## config.mk

```make
export PLATFORM = asap7
export DESIGN_NAME = dot_acc
export DESIGN_NICKNAME = d
export VERILOG_FILES = /design/src/rtl/dot_acc.sv
export SDC_FILE = /design/constraint.sdc
export NUM_CORES = 1
export LEC_CHECK = 0
export BUFFER_PORTS_ARGS = -buffer_cell BUFx4_ASAP7_75t_R
export CAP_MARGIN = 20
export CORE_ASPECT_RATIO = 0.9
export CORE_MARGIN = 1
export CORE_UTILIZATION = 50
export CORNER = TC
export CTS_BUF_LIST = BUFx2_ASAP7_75t_R BUFx4_ASAP7_75t_R BUFx8_ASAP7_75t_R
export CTS_CLUSTER_DIAMETER = 5
export DETAILED_ROUTE_END_ITERATION = 8
export HOLD_SLACK_MARGIN = 2.0
export PLACE_DENSITY = 0.71
export SETUP_SLACK_MARGIN = 20.0
export SYNTH_ARGS = -nofsm -noshare
export SYNTH_HDL_FRONTEND = slang
export SYNTH_SLANG_ARGS = --single-unit
export TNS_END_PERCENT = 10
```

## constraint.sdc

```tcl
# times in ps, capacitances in fF
create_clock -name clk -period 1925 [get_ports clk]
set_clock_uncertainty 5 [all_clocks]
set_input_delay 288.75 -clock clk [delete_from_list [all_inputs] [get_ports clk]]
set_output_delay 288.75 -clock clk [all_outputs]
set_load 1 [all_outputs]
```

## src/rtl/dot_acc.sv

```systemverilog
// rtl/dot_acc.sv - saturating group accumulator for signed dot8 results
module dot_acc #(
  parameter int DATA_WIDTH = 8,
  parameter int ACC_WIDTH  = 32
) (
  input  logic                      clk,
  input  logic                      rst,
  input  logic                      ena,
  input  logic                      in_valid,
  input  logic                      in_last,
  input  logic [DATA_WIDTH*2+2:0]   in_data,
  output logic                      in_ready,
  output logic                      out_valid,
  input  logic                      out_ready,
  output logic [ACC_WIDTH-1:0]      out_data,
  output logic                      out_ovf,
  output logic [15:0]               out_count
);

  localparam int IW = DATA_WIDTH * 2 + 3;
  localparam logic signed [ACC_WIDTH-1:0] ACC_MAX = {1'b0, {(ACC_WIDTH-1){1'b1}}};
  localparam logic signed [ACC_WIDTH-1:0] ACC_MIN = {1'b1, {(ACC_WIDTH-1){1'b0}}};

  typedef enum logic {IDLE = 1'b0, ACCUM = 1'b1} state_t;

  state_t                   state;
  state_t                   state_next;
  logic signed [IW-1:0]     in_s;
  logic signed [ACC_WIDTH-1:0] ext;
  logic signed [ACC_WIDTH-1:0] acc;
  logic signed [ACC_WIDTH:0]   sum_wide;
  logic signed [ACC_WIDTH-1:0] sum_sat;
  logic                     sat_hit;
  logic [15:0]              cnt;
  logic                     ovf;
  logic signed [ACC_WIDTH-1:0] final_sum;
  logic [15:0]              final_cnt;
  logic                     final_ovf;
  logic                     accept;

  // Sign-extend the incoming term to accumulator width
  assign in_s = in_data;
  assign ext  = ACC_WIDTH'(in_s);

  // One-bit-wider add; differing top two bits means signed overflow
  always_comb begin
    sum_wide = {acc[ACC_WIDTH-1], acc} + {ext[ACC_WIDTH-1], ext};
    sat_hit  = sum_wide[ACC_WIDTH] != sum_wide[ACC_WIDTH-1];
    if (!sat_hit)
      sum_sat = sum_wide[ACC_WIDTH-1:0];
    else if (sum_wide[ACC_WIDTH])
      sum_sat = ACC_MIN;
    else
      sum_sat = ACC_MAX;
  end

  // Running totals including the current beat; a fresh group starts from the beat itself
  always_comb begin
    final_sum = ext;
    final_cnt = 16'd1;
    final_ovf = 1'b0;
    if (state == ACCUM) begin
      final_sum = sum_sat;
      final_cnt = (cnt == 16'hFFFF) ? cnt : cnt + 16'd1;
      final_ovf = ovf | sat_hit;
    end
  end

  // FSM state register
  always_ff @(posedge clk or posedge rst) begin
    if (rst)
      state <= IDLE;
    else
      state <= state_next;
  end

  // FSM next state: a last beat closes the group, any other accepted beat keeps it open
  always_comb begin
    state_next = state;
    if (accept)
      state_next = in_last ? IDLE : ACCUM;
  end

  // FSM outputs: handshake; ena low or a stalled result blocks intake
  always_comb begin
    in_ready = ena & ~(out_valid & ~out_ready);
    accept   = in_ready & in_valid;
  end

  // Partial-group registers, cleared when the group is handed to the output stage
  always_ff @(posedge clk or posedge rst) begin
    if (rst) begin
      acc <= '0;
      cnt <= '0;
      ovf <= 1'b0;
    end else if (accept) begin
      if (in_last) begin
        acc <= '0;
        cnt <= '0;
        ovf <= 1'b0;
      end else begin
        acc <= final_sum;
        cnt <= final_cnt;
        ovf <= final_ovf;
      end
    end
  end

  // Output holding register; a new result may replace a popped one in the same edge
  always_ff @(posedge clk or posedge rst) begin
    if (rst) begin
      out_valid <= 1'b0;
      out_data  <= '0;
      out_count <= '0;
      out_ovf   <= 1'b0;
    end else if (ena) begin
      if (accept && in_last) begin
        out_valid <= 1'b1;
        out_data  <= final_sum;
        out_count <= final_cnt;
        out_ovf   <= final_ovf;
      end else if (out_ready) begin
        out_valid <= 1'b0;
      end
    end
  end

endmodule

```

==> flow_metrics.py, run 1 <==
metrics = {
    "die": {
        "fp-row-count": 52,
        "die_area_sq_um": 288.5,
        "core-area_sq_um": 220.6,
        "top_level_ports": 76,
        "fp.dieH_um": 16.21,
        "initial_core_util": 0.5087,
        "die_w_um": 17.79,
    },
    "yosys": {
        "synth_area_sq_um": 112.2,
        "yosysTopAreaCell": "DFFASRHQNx1",
        "synth_flop_cell": "DFFASRHQNx1",
        "ys_warn_count": 1,
        "synth_top_area_share": 0.3378,
        "syn_inst": 864,
        "synth_seq_area_share": 0.3378,
        "yosys_register_bits": 100,
        "yosys-top-cells-area": "DFFASRHQNx1 34%, XNOR2x2 6.0%, AO21x1 5.6%, INVx1 4.6%, OA21x2 4.5%",
        "syn_area_per_cell_sq_um": 0.1299,
        "yosysUniqueCellTypes": 43,
        "synthArstFlopShare": 1.000,
    },
    "final_layout": {
        "nNetsFinal": 1025,
        "syn2layout_area_growth_pct": 11.81,
        "mostFrequentLayoutCell": "INVx1",
        "antenna_cells": 0,
        "most-common-layout-cells": "117 x INVx1, 100 x DFFASRHQNx1, 100 x TIEHIx1, 84 x BUFx4, 72 x AO21x1",
        "finalInstanceArea_sq_um": 125.5,
        "final_layout_size_suffix_gt1_frac": 0.3071,
    },
    "place": {
        "io_buffer_count": 75,
        "gp_congestion": 0.5945,
        "place_area_sq_um": 123.7,
        "dp_hpwl_mm": 1.807,
    },
    "drt": {
        "first_pass_iters": 4,
        "drt_first_iter_violations": 226,
        "drc": 0,
        "ant_nets": 0,
        "vias_per_cell": 7.861,
        "vias": 8702,
        "wl_per_cell_um": 2.294,
        "wirelength_mm": 2.540,
    },
    "min_path": {
        "hold_path.class": "flip-flop to flip-flop",
    },
    "sta": {
        "finalHoldViolations": 0,
        "tns_ps": 0,
        "tightest_slew_ps": 218.4,
        "finalCriticalPeriod_ps": 902.3,
        "fin_crit_sh": 0.4687,
        "fmax_mhz": 1108,
        "finalSetupViolations": 0,
        "maxSlewViolCount": 0,
        "rsz0062_at_grt": "false",
        "timing.slew.headroom": 0.3176,
        "fin_hold_ws_ps": 49.49,
    },
    "cts": {
        "cts_setup_buffers": 0,
        "cts_tree": "done",
        "numCtsBuffers": 9,
        "clock_sinks": 100,
        "cts_max_level": 3,
        "clock_path_buffers": 2,
        "clock_latency_ps": 70,
        "cts.hold.buffers_added": 0,
        "cts_resized": 0,
        "path_clk_slew_ps": 34,
        "cts_root_buf": "BUFx4",
    },
    "worst_setup_path": {
        "cp_max_fo": 13,
        "cp.required_ps": 1981,
        "crit_type": "input pin to flip-flop",
        "cp-end-kind": "flip-flop",
        "start_kind": "input pin",
        "crit_arrival_ps": 958,
    },
    "global_routing": {
        "grt_max_degree": 68,
        "grt_usage": 0.1057,
        "grt_pass1_wl_mm": 3.958,
        "grt_pass1_vias": 7505,
        "grt_overflow_total": 0,
    },
    "power_and_ir_drop": {
        "power_w": 0.0003455,
        "p_clk_frac": 0.100,
        "p_comb_frac": 0.612,
        "swShare": 0.4250,
        "switchingPower_w": 0.0001469,
        "power_frac_seq": 0.288,
        "peakVddDrop_mv": 0.9457,
        "powerDensity_nw_per_um2": 2753,
        "p_int_w": 0.0001986,
        "p_leak_nw": 87.79,
    },
    "outcome": {
        "status": "finished clean",
    },
    "flow_run": {
        "drv_cap": 0,
    },
}
state kept, by name, indices dropped and copies added, names as in the netlist:
signal     flops
out_data      32
out_count     16
out_valid      1
state          1
out_ovf        1
ovf            1
cnt           16
acc           32
final timing paths:
kind,from,slack [ps],cells after the start,endpoint
worst min-delay path,out_count[12]$_DFFE_PP0P_,49,1,out_count[12]$_DFFE_PP0P_
min in group asynchronous,rst,232,2,out_data[1]$_DFFE_PP0P_
worst min register to register,out_count[12]$_DFFE_PP0P_,49,1,out_count[12]$_DFFE_PP0P_
worst max register to register,acc[10]$_DFFE_PP0P_,1181,14,acc[30]$_DFFE_PP0P_
max in group asynchronous,rst,1528,3,acc[26]$_DFFE_PP0P_
worst max-delay path,in_data[5],1023,15,acc[30]$_DFFE_PP0P_
routing by layer:
metal  wire length (um)  vias to the layer above  global-route usage
M1                    -                     3178                   -
M2                  990                     4878              0.2648
M3                 1226                      589              0.2065
M4                  267                       57             0.02510
M5                   55                        0             0.01994
M6                    0                        0                   0
M7                    0                        -                   0
cell type report:
cell class | instances | area, sq um
tie cells | 100 | 4.374
inverters | 118 | 5.190
flip-flops and latches | 100 | 37.91
clock buffers | 9 | 0.9185
multi-input cells | 587 | 64.90
fillers | 1188 | 95.13
well taps | 104 | 3.033
repair buffers | 82 | 8.267
clock inverters | 7 | 0.9040
cell families (layout without fill, tap and decap cells):
kind of cell / Yosys count / count (layout) / synth area share
DFF: 100 / 100 / 0.3378
buffers and inverters: 176 / 216 / 0.08366
other: 1 / 100 / 0.0003897
and+or+nand+nor: 241 / 241 / 0.2024
AOI/OAI and AO/OA: 295 / 295 / 0.3029
adders and majority gates: 6 / 6 / 0.008314
xor gates and xnor gates: 45 / 45 / 0.06456
power groups by stage:
stage / clock, W / sequential, W / combinational [W]
after global routing: 0.0000364 / 0.000101 / 0.000221
after floorplan: 0 / 0.0000919 / 0.000182
after detailed placement: 0 / 0.000101 / 0.000211
after CTS: 0.0000347 / 0.0000993 / 0.000211
final: 0.0000346 / 0.0000995 / 0.000212
after global placement: 0 / 0.000101 / 0.000210
worst max-delay path: stages:
cell and delay (ps):
BUFx4 25, XNOR2x2 39, AND2x2 24, AO32x1 31, AO21x1 32, AO211x2 29, AO222x2 42, OA211x2 38
AO21x1 27, FAx1 121, NOR2x1 56, NOR2x1 68, AOI22x1 48, OA211x2 58, AO22x1 26
synthesized netlist by cell type (4+ instances only):
cell,number
AO21x1,72
XNOR2x2,42
NOR3x1,5
NAND2x1,45
AND3x1,18
AO32x1,17
AOI21x1,22
AO221x1,9
AND4x1,14
OA21x2,50
OR2x2,18
INVx1,118
AND2x2,55
DFFASRHQNx1,100
MAJx2,4
NOR2x1,23
AO22x1,36
OR3x1,37
NAND3x1,6
AOI22x1,5
AND5x1,4
OAI21x1,21
OR4x1,12
OAI22x1,25
BUFx2,58
OA211x2,24
per-stage QoR:
step	utilization	cells	worst slack (ps)
floorplan	-	963	1080
global placement	0.5605	1091	974.0
detailed placement	0.5605	1091	955.3
CTS	0.5688	1107	1027
global route	0.5688	1107	1006
finish	0.5688	1107	1023
No activity file was read; power rests on OpenSTA's default activity.
==> run 2: changes to the inputs <==
--- a/config.mk
+++ b/config.mk
@@ -5,6 +5,7 @@
 export SDC_FILE = /design/constraint.sdc
 export NUM_CORES = 1
 export LEC_CHECK = 0
+export ABC_AREA = 1
 export BUFFER_PORTS_ARGS = -buffer_cell BUFx4_ASAP7_75t_R
 export CAP_MARGIN = 20
 export CORE_ASPECT_RATIO = 0.9
@@ -15,7 +16,7 @@
 export CTS_CLUSTER_DIAMETER = 5
 export DETAILED_ROUTE_END_ITERATION = 8
 export HOLD_SLACK_MARGIN = 2.0
-export PLACE_DENSITY = 0.71
+export PLACE_DENSITY = 0.7
 export SETUP_SLACK_MARGIN = 20.0
 export SYNTH_ARGS = -nofsm -noshare
 export SYNTH_HDL_FRONTEND = slang
==> constraint.sdc (replaced) <==
# times in ps, capacitances in fF
create_clock -name clk -period 900 [get_ports clk]
set_clock_uncertainty 5 [all_clocks]
set_input_delay 135 -clock clk [delete_from_list [all_inputs] [get_ports clk]]
set_output_delay 135 -clock clk [all_outputs]
set_load 1 [all_outputs]
==> flow_metrics.py, run 2 <==
metrics = {
    "sta": {
        "rsz0062_at_grt": "false",
        "finalHoldViolations": 0,
        "finalCriticalPeriod_ps": 718.8,
        "timing.slew.headroom": 0.2662,
        "finalSetupViolations": 0,
        "tns_ps": 0,
        "fmax_mhz": 1391,
        "maxSlewViolCount": 0,
        "fin_crit_sh": 0.7987,
        "tightest_slew_ps": 234.8,
    },
    "global_routing": {
        "grt_usage": 0.1002,
        "grt_busiest_layer": "M2",
        "grt_use_m2": 0.2658,
        "grtUsagem3": 0.1837,
        "grt_pass1_vias": 7405,
        "m4_usage": 0.02348,
        "grt_max_degree": 58,
        "grt_overflow_total": 0,
        "grt_pass1_wl_mm": 3.800,
    },
    "yosys": {
        "yosysTopAreaCell": "DFFASRHQNx1",
        "synth_seq_area_share": 0.3280,
        "synth_common_cells": "159 x INVx1, 113 x NOR2x1, 100 x DFFASRHQNx1, 93 x OAI21x1, 86 x AO21x1",
        "yosysUniqueCellTypes": 39,
        "syn_inst": 924,
        "synthArstFlopShare": 1.000,
        "yosys-top-cells-area": "DFFASRHQNx1 33%, OAI21x1 9.4%, NOR2x1 8.6%, AOI21x1 7.0%, AO21x1 6.5%",
        "yosys_register_bits": 100,
        "ys_warn_count": 1,
        "yosysMostFrequentCell": "INVx1",
        "syn_area_per_cell_sq_um": 0.1251,
        "synth_top_area_share": 0.3280,
        "synth_area_sq_um": 115.6,
        "synth_flop_cell": "DFFASRHQNx1",
    },
    "cts": {
        "numCtsBuffers": 9,
        "cts_max_level": 3,
        "clock_latency_ps": 70,
        "path_clk_slew_ps": 35,
        "clock_sinks": 100,
        "cts_root_buf": "BUFx4",
        "cts.hold.buffers_added": 0,
        "cts_resized": 0,
        "cts_setup_buffers": 0,
        "cts_tree": "done",
        "clock_path_buffers": 2,
    },
    "final_layout": {
        "most-common-layout-cells": "157 x INVx1, 113 x NOR2x1, 100 x DFFASRHQNx1, 100 x TIEHIx1, 93 x OAI21x1",
        "final_layout_size_suffix_gt1_frac": 0.2026,
        "nNetsFinal": 1103,
        "antenna_cells": 0,
        "syn2layout_area_growth_pct": 11.76,
        "mostFrequentLayoutCell": "INVx1",
        "biggestRegsByFlops": "acc: 32 flops, out_data: 32 flops",
        "stdcell_count": 1187,
        "final_core_util": 0.5648,
        "finalInstanceArea_sq_um": 129.2,
    },
    "power_and_ir_drop": {
        "p_leak_nw": 86.87,
        "powerDensity_nw_per_um2": 4457,
        "power_w": 0.0005757,
        "peakVddDrop_mv": 1.244,
    },
    "place": {
        "io_buffer_count": 75,
        "placed_cells": 1171,
        "place_area_sq_um": 127.3,
        "dp_hpwl_mm": 1.866,
        "gp_congestion": 0.5909,
    },
    "worst_setup_path": {
        "cp-end-kind": "flip-flop",
        "cpMaxStageDelayCell": "INVx1",
        "cp.required_ps": 941,
        "critPathMaxStageDelay_ps": 143,
        "start_kind": "flip-flop",
        "crit_arrival_ps": 759,
        "crit_type": "flip-flop to flip-flop",
        "path_cells": "XNOR2x2 > NAND2x1 > NOR2x1 > NAND2x1 > NAND2x1 > AND2x2 > OAI21x1 > NAND2x1 > AO21x1 > FAx1 > NOR2x1 > NOR2x1 > INVx1 > AO21x1 > NAND2x1 > AOI21x1",
        "cpMostUsedCell": "NAND2x1",
        "cp_max_fo": 17,
    },
    "drt": {
        "wirelength_mm": 2.425,
        "first_pass_iters": 4,
        "wl_m4_um": 215,
        "ant_nets": 0,
        "vias": 8307,
        "wl_per_cell_um": 2.043,
        "vias_per_cell": 6.998,
        "drt_first_iter_violations": 130,
        "m2_length_mm": 1.032,
        "routed-wl-m3_mm": 1.109,
        "drc": 0,
    },
    "outcome": {
        "status": "finished clean",
    },
    "die": {
        "die_w_um": 18.03,
        "fp-row-count": 53,
        "top_level_ports": 76,
        "die_area_sq_um": 296.1,
        "fp.dieH_um": 16.42,
        "initial_core_util": 0.5054,
        "core-area_sq_um": 228.7,
    },
    "flow_run": {
        "drv_cap": 0,
    },
    "min_path": {
        "hold_path.class": "flip-flop to flip-flop",
    },
}
-- run 2: worst max-delay path, delay by kind of cell (launching register included) --
| kind | cells | cell delay (ps) |
|---|---|---|
| AND/OR/NAND/NOR | 9 | 229 |
| buffers and inverters | 1 | 143 |
| AO/OA/AOI/OAI | 4 | 97 |
| flip-flops | 1 | 89 |
| adder cells (fa/ha/maj) | 1 | 65 |
| XOR/XNOR | 1 | 52 |
-- run 2: per-stage QoR --
stage                     setup WS [ps]  hold WS (ps)
after floorplan                   246.9         50.02
after global placement            123.3         51.38
after detailed placement          115.0         51.94
after CTS                         186.6         51.10
after global routing              157.6         53.15
final                             181.2         51.12
-- run 2: worst paths after layout --
kind | startpoint | to | slack, ps | depth (start not counted)
setup / recovery | acc[5]$_DFFE_PP0P_ | out_data[20]$_DFFE_PP0P_ | 181 | 16
max in group asynchronous | rst | acc[6]$_DFFE_PP0P_ | 645 | 3
hold reg to reg | ovf$_DFFE_PP0P_ | ovf$_DFFE_PP0P_ | 51 | 1
min in group asynchronous | rst | out_data[28]$_DFFE_PP0P_ | 93 | 2
hold / removal | ovf$_DFFE_PP0P_ | ovf$_DFFE_PP0P_ | 51 | 1
setup reg to reg | acc[5]$_DFFE_PP0P_ | out_data[20]$_DFFE_PP0P_ | 181 | 16
-- run 2: kinds of logic (layout without fill, tap and decap cells) --
logic type | after synthesis | count (layout) | synth area share
fa+ha+maj | 2 | 2 | 0.003532
buf+inv | 203 | 261 | 0.09574
compound gates | 318 | 318 | 0.3080
other cells | 1 | 100 | 0.0003784
flops | 100 | 100 | 0.3280
simple gates | 258 | 258 | 0.2059
xor+xnor | 42 | 42 | 0.05853
-- run 2: layout make-up --
| type | count | area [sq um] |
|---|---|---|
| Tie cell | 100 | 4.374 |
| Timing Repair Buffer | 78 | 7.917 |
| Fill cell | 1331 | 99.55 |
| Clock inverter | 7 | 0.9185 |
| Clock buffer | 9 | 0.9185 |
| Multi-Input combinational cell | 620 | 66.57 |
| Tap cell | 106 | 3.091 |
| Sequential cell | 100 | 37.91 |
| Inverter | 167 | 7.480 |
-- run 2: report_power, final --
group / internal [W] / switching [W]
clock: 0.0000230 / 0.0000509
combinational: 0.000141 / 0.000195
sequential: 0.000141 / 0.0000239
total: 0.000306 / 0.000270
-- run 2: metal layers --
layer / share of wire / vias to the layer above
M3: 0.46 / 421
M6: 0 / 0
M4: 0.089 / 54
M1: - / 3161
M5: 0.028 / 0
M2: 0.43 / 4671
M7: 0 / -
==> run 3: changes to the inputs <==
--- a/config.mk
+++ b/config.mk
@@ -5,7 +5,7 @@
 export SDC_FILE = /design/constraint.sdc
 export NUM_CORES = 1
 export LEC_CHECK = 0
-export ABC_AREA = 1
+export ABC_AREA = 0
 export BUFFER_PORTS_ARGS = -buffer_cell BUFx4_ASAP7_75t_R
 export CAP_MARGIN = 20
 export CORE_ASPECT_RATIO = 0.9
@@ -16,7 +16,7 @@
 export CTS_CLUSTER_DIAMETER = 5
 export DETAILED_ROUTE_END_ITERATION = 8
 export HOLD_SLACK_MARGIN = 2.0
-export PLACE_DENSITY = 0.7
+export PLACE_DENSITY = 0.73
 export SETUP_SLACK_MARGIN = 20.0
 export SYNTH_ARGS = -nofsm -noshare
 export SYNTH_HDL_FRONTEND = slang
==> constraint.sdc (replaced) <==
# times in ps, capacitances in fF
create_clock -name clk -period 650 [get_ports clk]
set_clock_uncertainty 5 [all_clocks]
set_input_delay 97.5 -clock clk [delete_from_list [all_inputs] [get_ports clk]]
set_output_delay 97.5 -clock clk [all_outputs]
set_load 1 [all_outputs]
==> flow_metrics.py, run 3 (synthesis gave the netlist of run 1 again) <==
metrics = {
    "outcome": {
        "status": "finished clean",
    },
    "worst_setup_path": {
        "cpMaxStageDelayCell": "DFFASRHQNx1",
        "cp_max_fo": 10,
        "reg2reg_to": "out_data[16]$_DFFE_PP0P_",
        "cp-end-kind": "flip-flop",
        "path_cells": "XNOR2x2 > AND2x2 > AO32x1 > AO21x2 > AO211x2 > AO222x2 > OA211x2 > AO21x1 > FAx1 > BUFx3 > XNOR2x2 > BUFx6f > AO21x1 > AO22x1 > NAND2x1 > OA21x2",
        "start_kind": "flip-flop",
        "crit_type": "flip-flop to flip-flop",
        "critPathLaunch": "acc[5]$_DFFE_PP0P_",
        "r2r_slack_ps": 37,
        "critPathMaxStageDelay_ps": 73,
        "reg2reg_from": "acc[5]$_DFFE_PP0P_",
        "crit_arrival_ps": 659,
        "cp.required_ps": 696,
        "reg2reg_depth": 16,
    },
    "final_layout": {
        "syn2layout_area_growth_pct": 17.39,
        "final_layout_size_suffix_gt1_frac": 0.3502,
        "final_core_util": 0.5972,
        "mostFrequentLayoutCell": "INVx1",
        "nNetsFinal": 1090,
        "biggestRegsByFlops": "acc: 32 flops, out_data: 32 flops",
        "fillers": 1254,
        "antenna_cells": 0,
        "most-common-layout-cells": "117 x INVx1, 100 x DFFASRHQNx1, 100 x TIEHIx1, 84 x BUFx4, 71 x AO21x1",
    },
    "drt": {
        "m2_length_um": 969,
        "vias_per_cell": 7.675,
        "routed-wl-m3_mm": 1.292,
        "wl_m4_um": 305,
        "wl_per_cell_um": 2.235,
        "drc": 0,
        "wirelength_mm": 2.619,
        "first_pass_iters": 4,
        "vias": 8995,
        "drt_first_iter_violations": 203,
        "ant_nets": 0,
    },
    "sta": {
        "timing.slew.headroom": 0.2564,
        "finalSetupViolations": 0,
        "setup_slack_ps": 36.60,
        "rsz0062_at_grt": "false",
        "maxSlewViolCount": 0,
        "tightest_slew_ps": 237.9,
        "fin_hold_ws_ps": 50.21,
        "fmax_mhz": 1630,
        "finalCriticalPeriod_ps": 613.4,
        "fin_crit_sh": 0.9437,
        "finalHoldViolations": 0,
    },
    "power_and_ir_drop": {
        "p_clk_frac": 0.095,
        "p_comb_frac": 0.640,
        "p_leak_nw": 95.92,
        "swShare": 0.4132,
        "switchingPower_w": 0.0004490,
        "p_int_w": 0.0006376,
        "power_frac_seq": 0.265,
        "peakVddDrop_mv": 3.251,
        "power_w": 0.001087,
        "powerDensity_nw_per_um2": 8248,
    },
    "min_path": {
        "min_from": "out_ready",
        "hold_path.class": "input pin to flip-flop",
        "hold_end": "out_valid$_DFFE_PP0P_",
        "min_path_cells": 3,
    },
    "cts": {
        "cts.hold.buffers_added": 0,
        "cts_root_buf": "BUFx4",
        "clock_latency_ps": 71,
        "cts_max_level": 3,
        "clock_path_buffers": 2,
        "clock_sinks": 100,
        "path_clk_slew_ps": 35,
        "numCtsBuffers": 9,
        "cts_tree": "done",
    },
    "place": {
        "io_buffer_count": 75,
        "dp_hpwl_mm": 1.940,
        "place_ws_ps": -4.845,
        "gp_congestion": 0.5988,
    },
    "global_routing": {
        "grt_overflow_total": 0,
        "grt_pass1_vias": 7923,
        "grt_pass1_wl_mm": 4.073,
        "grt_usage": 0.1092,
        "grt_max_degree": 65,
    },
    "die": {
        "fp.dieH_um": 16.21,
        "die_w_um": 17.79,
        "die_area_sq_um": 288.5,
        "fp-row-count": 52,
        "initial_core_util": 0.5087,
        "core-area_sq_um": 220.6,
        "top_level_ports": 76,
    },
    "flow_run": {
        "drv_cap": 0,
    },
}
## run 3: cell types whose count changed in the layout (fill, tap and decap cells not counted), sizes merged, moves of 21 or more
cell	change
AO22	+29
AOI21	-47
BUF	+69
INV	-50
NAND2	-34
NOR2	-95
OA21	+31
OA211	+24
OAI21	-72
OR3	+36
XNOR2	+21
## run 3: worst max path at each step
stage               slack (ps)                       end
finish                      37  out_data[16]$_DFFE_PP0P_
global route                21  out_data[16]$_DFFE_PP0P_
CTS                         33  out_data[16]$_DFFE_PP0P_
detailed placement          -5  out_data[16]$_DFFE_PP0P_
global placement          -0.9  out_data[11]$_DFFE_PP0P_
floorplan                   23  out_data[10]$_DFFE_PP0P_
## run 3: timing repair
| action | in CTS | in global routing |
|---|---|---|
| setup endpoints to repair | 0 | 9 |
| resized for setup | 0 | 1 |
| setup buffers | 0 | 6 |
## run 3: stage by stage
step | setup TNS (ps) | instance area (sq um) | std cells
after floorplan | 0 | 116.7 | 963
after global placement | -1.478 | 129.2 | 1150
after detailed placement | -13.83 | 129.2 | 1150
after CTS | 0 | 131.2 | 1166
after global routing | 0 | 131.8 | 1172
final | 0 | 131.8 | 1172
## run 3: area by class of cell
cell class / count / area, sq um / area share
Sequential cell: 100 / 37.91 / 0.2877
Clock buffer: 9 / 0.9185 / 0.006971
Tie cell: 100 / 4.374 / 0.03320
Multi-Input combinational cell: 587 / 64.91 / 0.4926
Clock inverter: 7 / 1.123 / 0.008521
Tap cell: 104 / 3.033 / 0.02302
Timing Repair Buffer: 147 / 14.30 / 0.1086
Inverter: 118 / 5.190 / 0.03939
## run 3: critical path: cells and delay by family (launching register included)
family | cells | cell delay [ps]
AOI/OAI and AO/OA | 9 | 279
xor gates and xnor gates | 2 | 82
adders and majority gates | 1 | 57
buffers and inverters | 2 | 58
DFF | 1 | 73
and+or+nand+nor | 2 | 36
## run 3: power by group through the flow
stage	clock, W	sequential [W]	combinational, W
after floorplan	0	0.000272	0.000540
after detailed placement	0	0.000293	0.000684
after global routing	0.000110	0.000292	0.000726
final	0.000103	0.000288	0.000696
after global placement	0	0.000293	0.000679
after CTS	0.000105	0.000287	0.000686
## run 3: per-layer routing
layer,GRT usage,up-vias,share of wire
M1,-,3308,-
M2,0.2636,4988,0.37
M3,0.2208,642,0.49
M4,0.02765,57,0.12
M5,0.01994,0,0.019
M6,0,0,0
M7,0,-,0
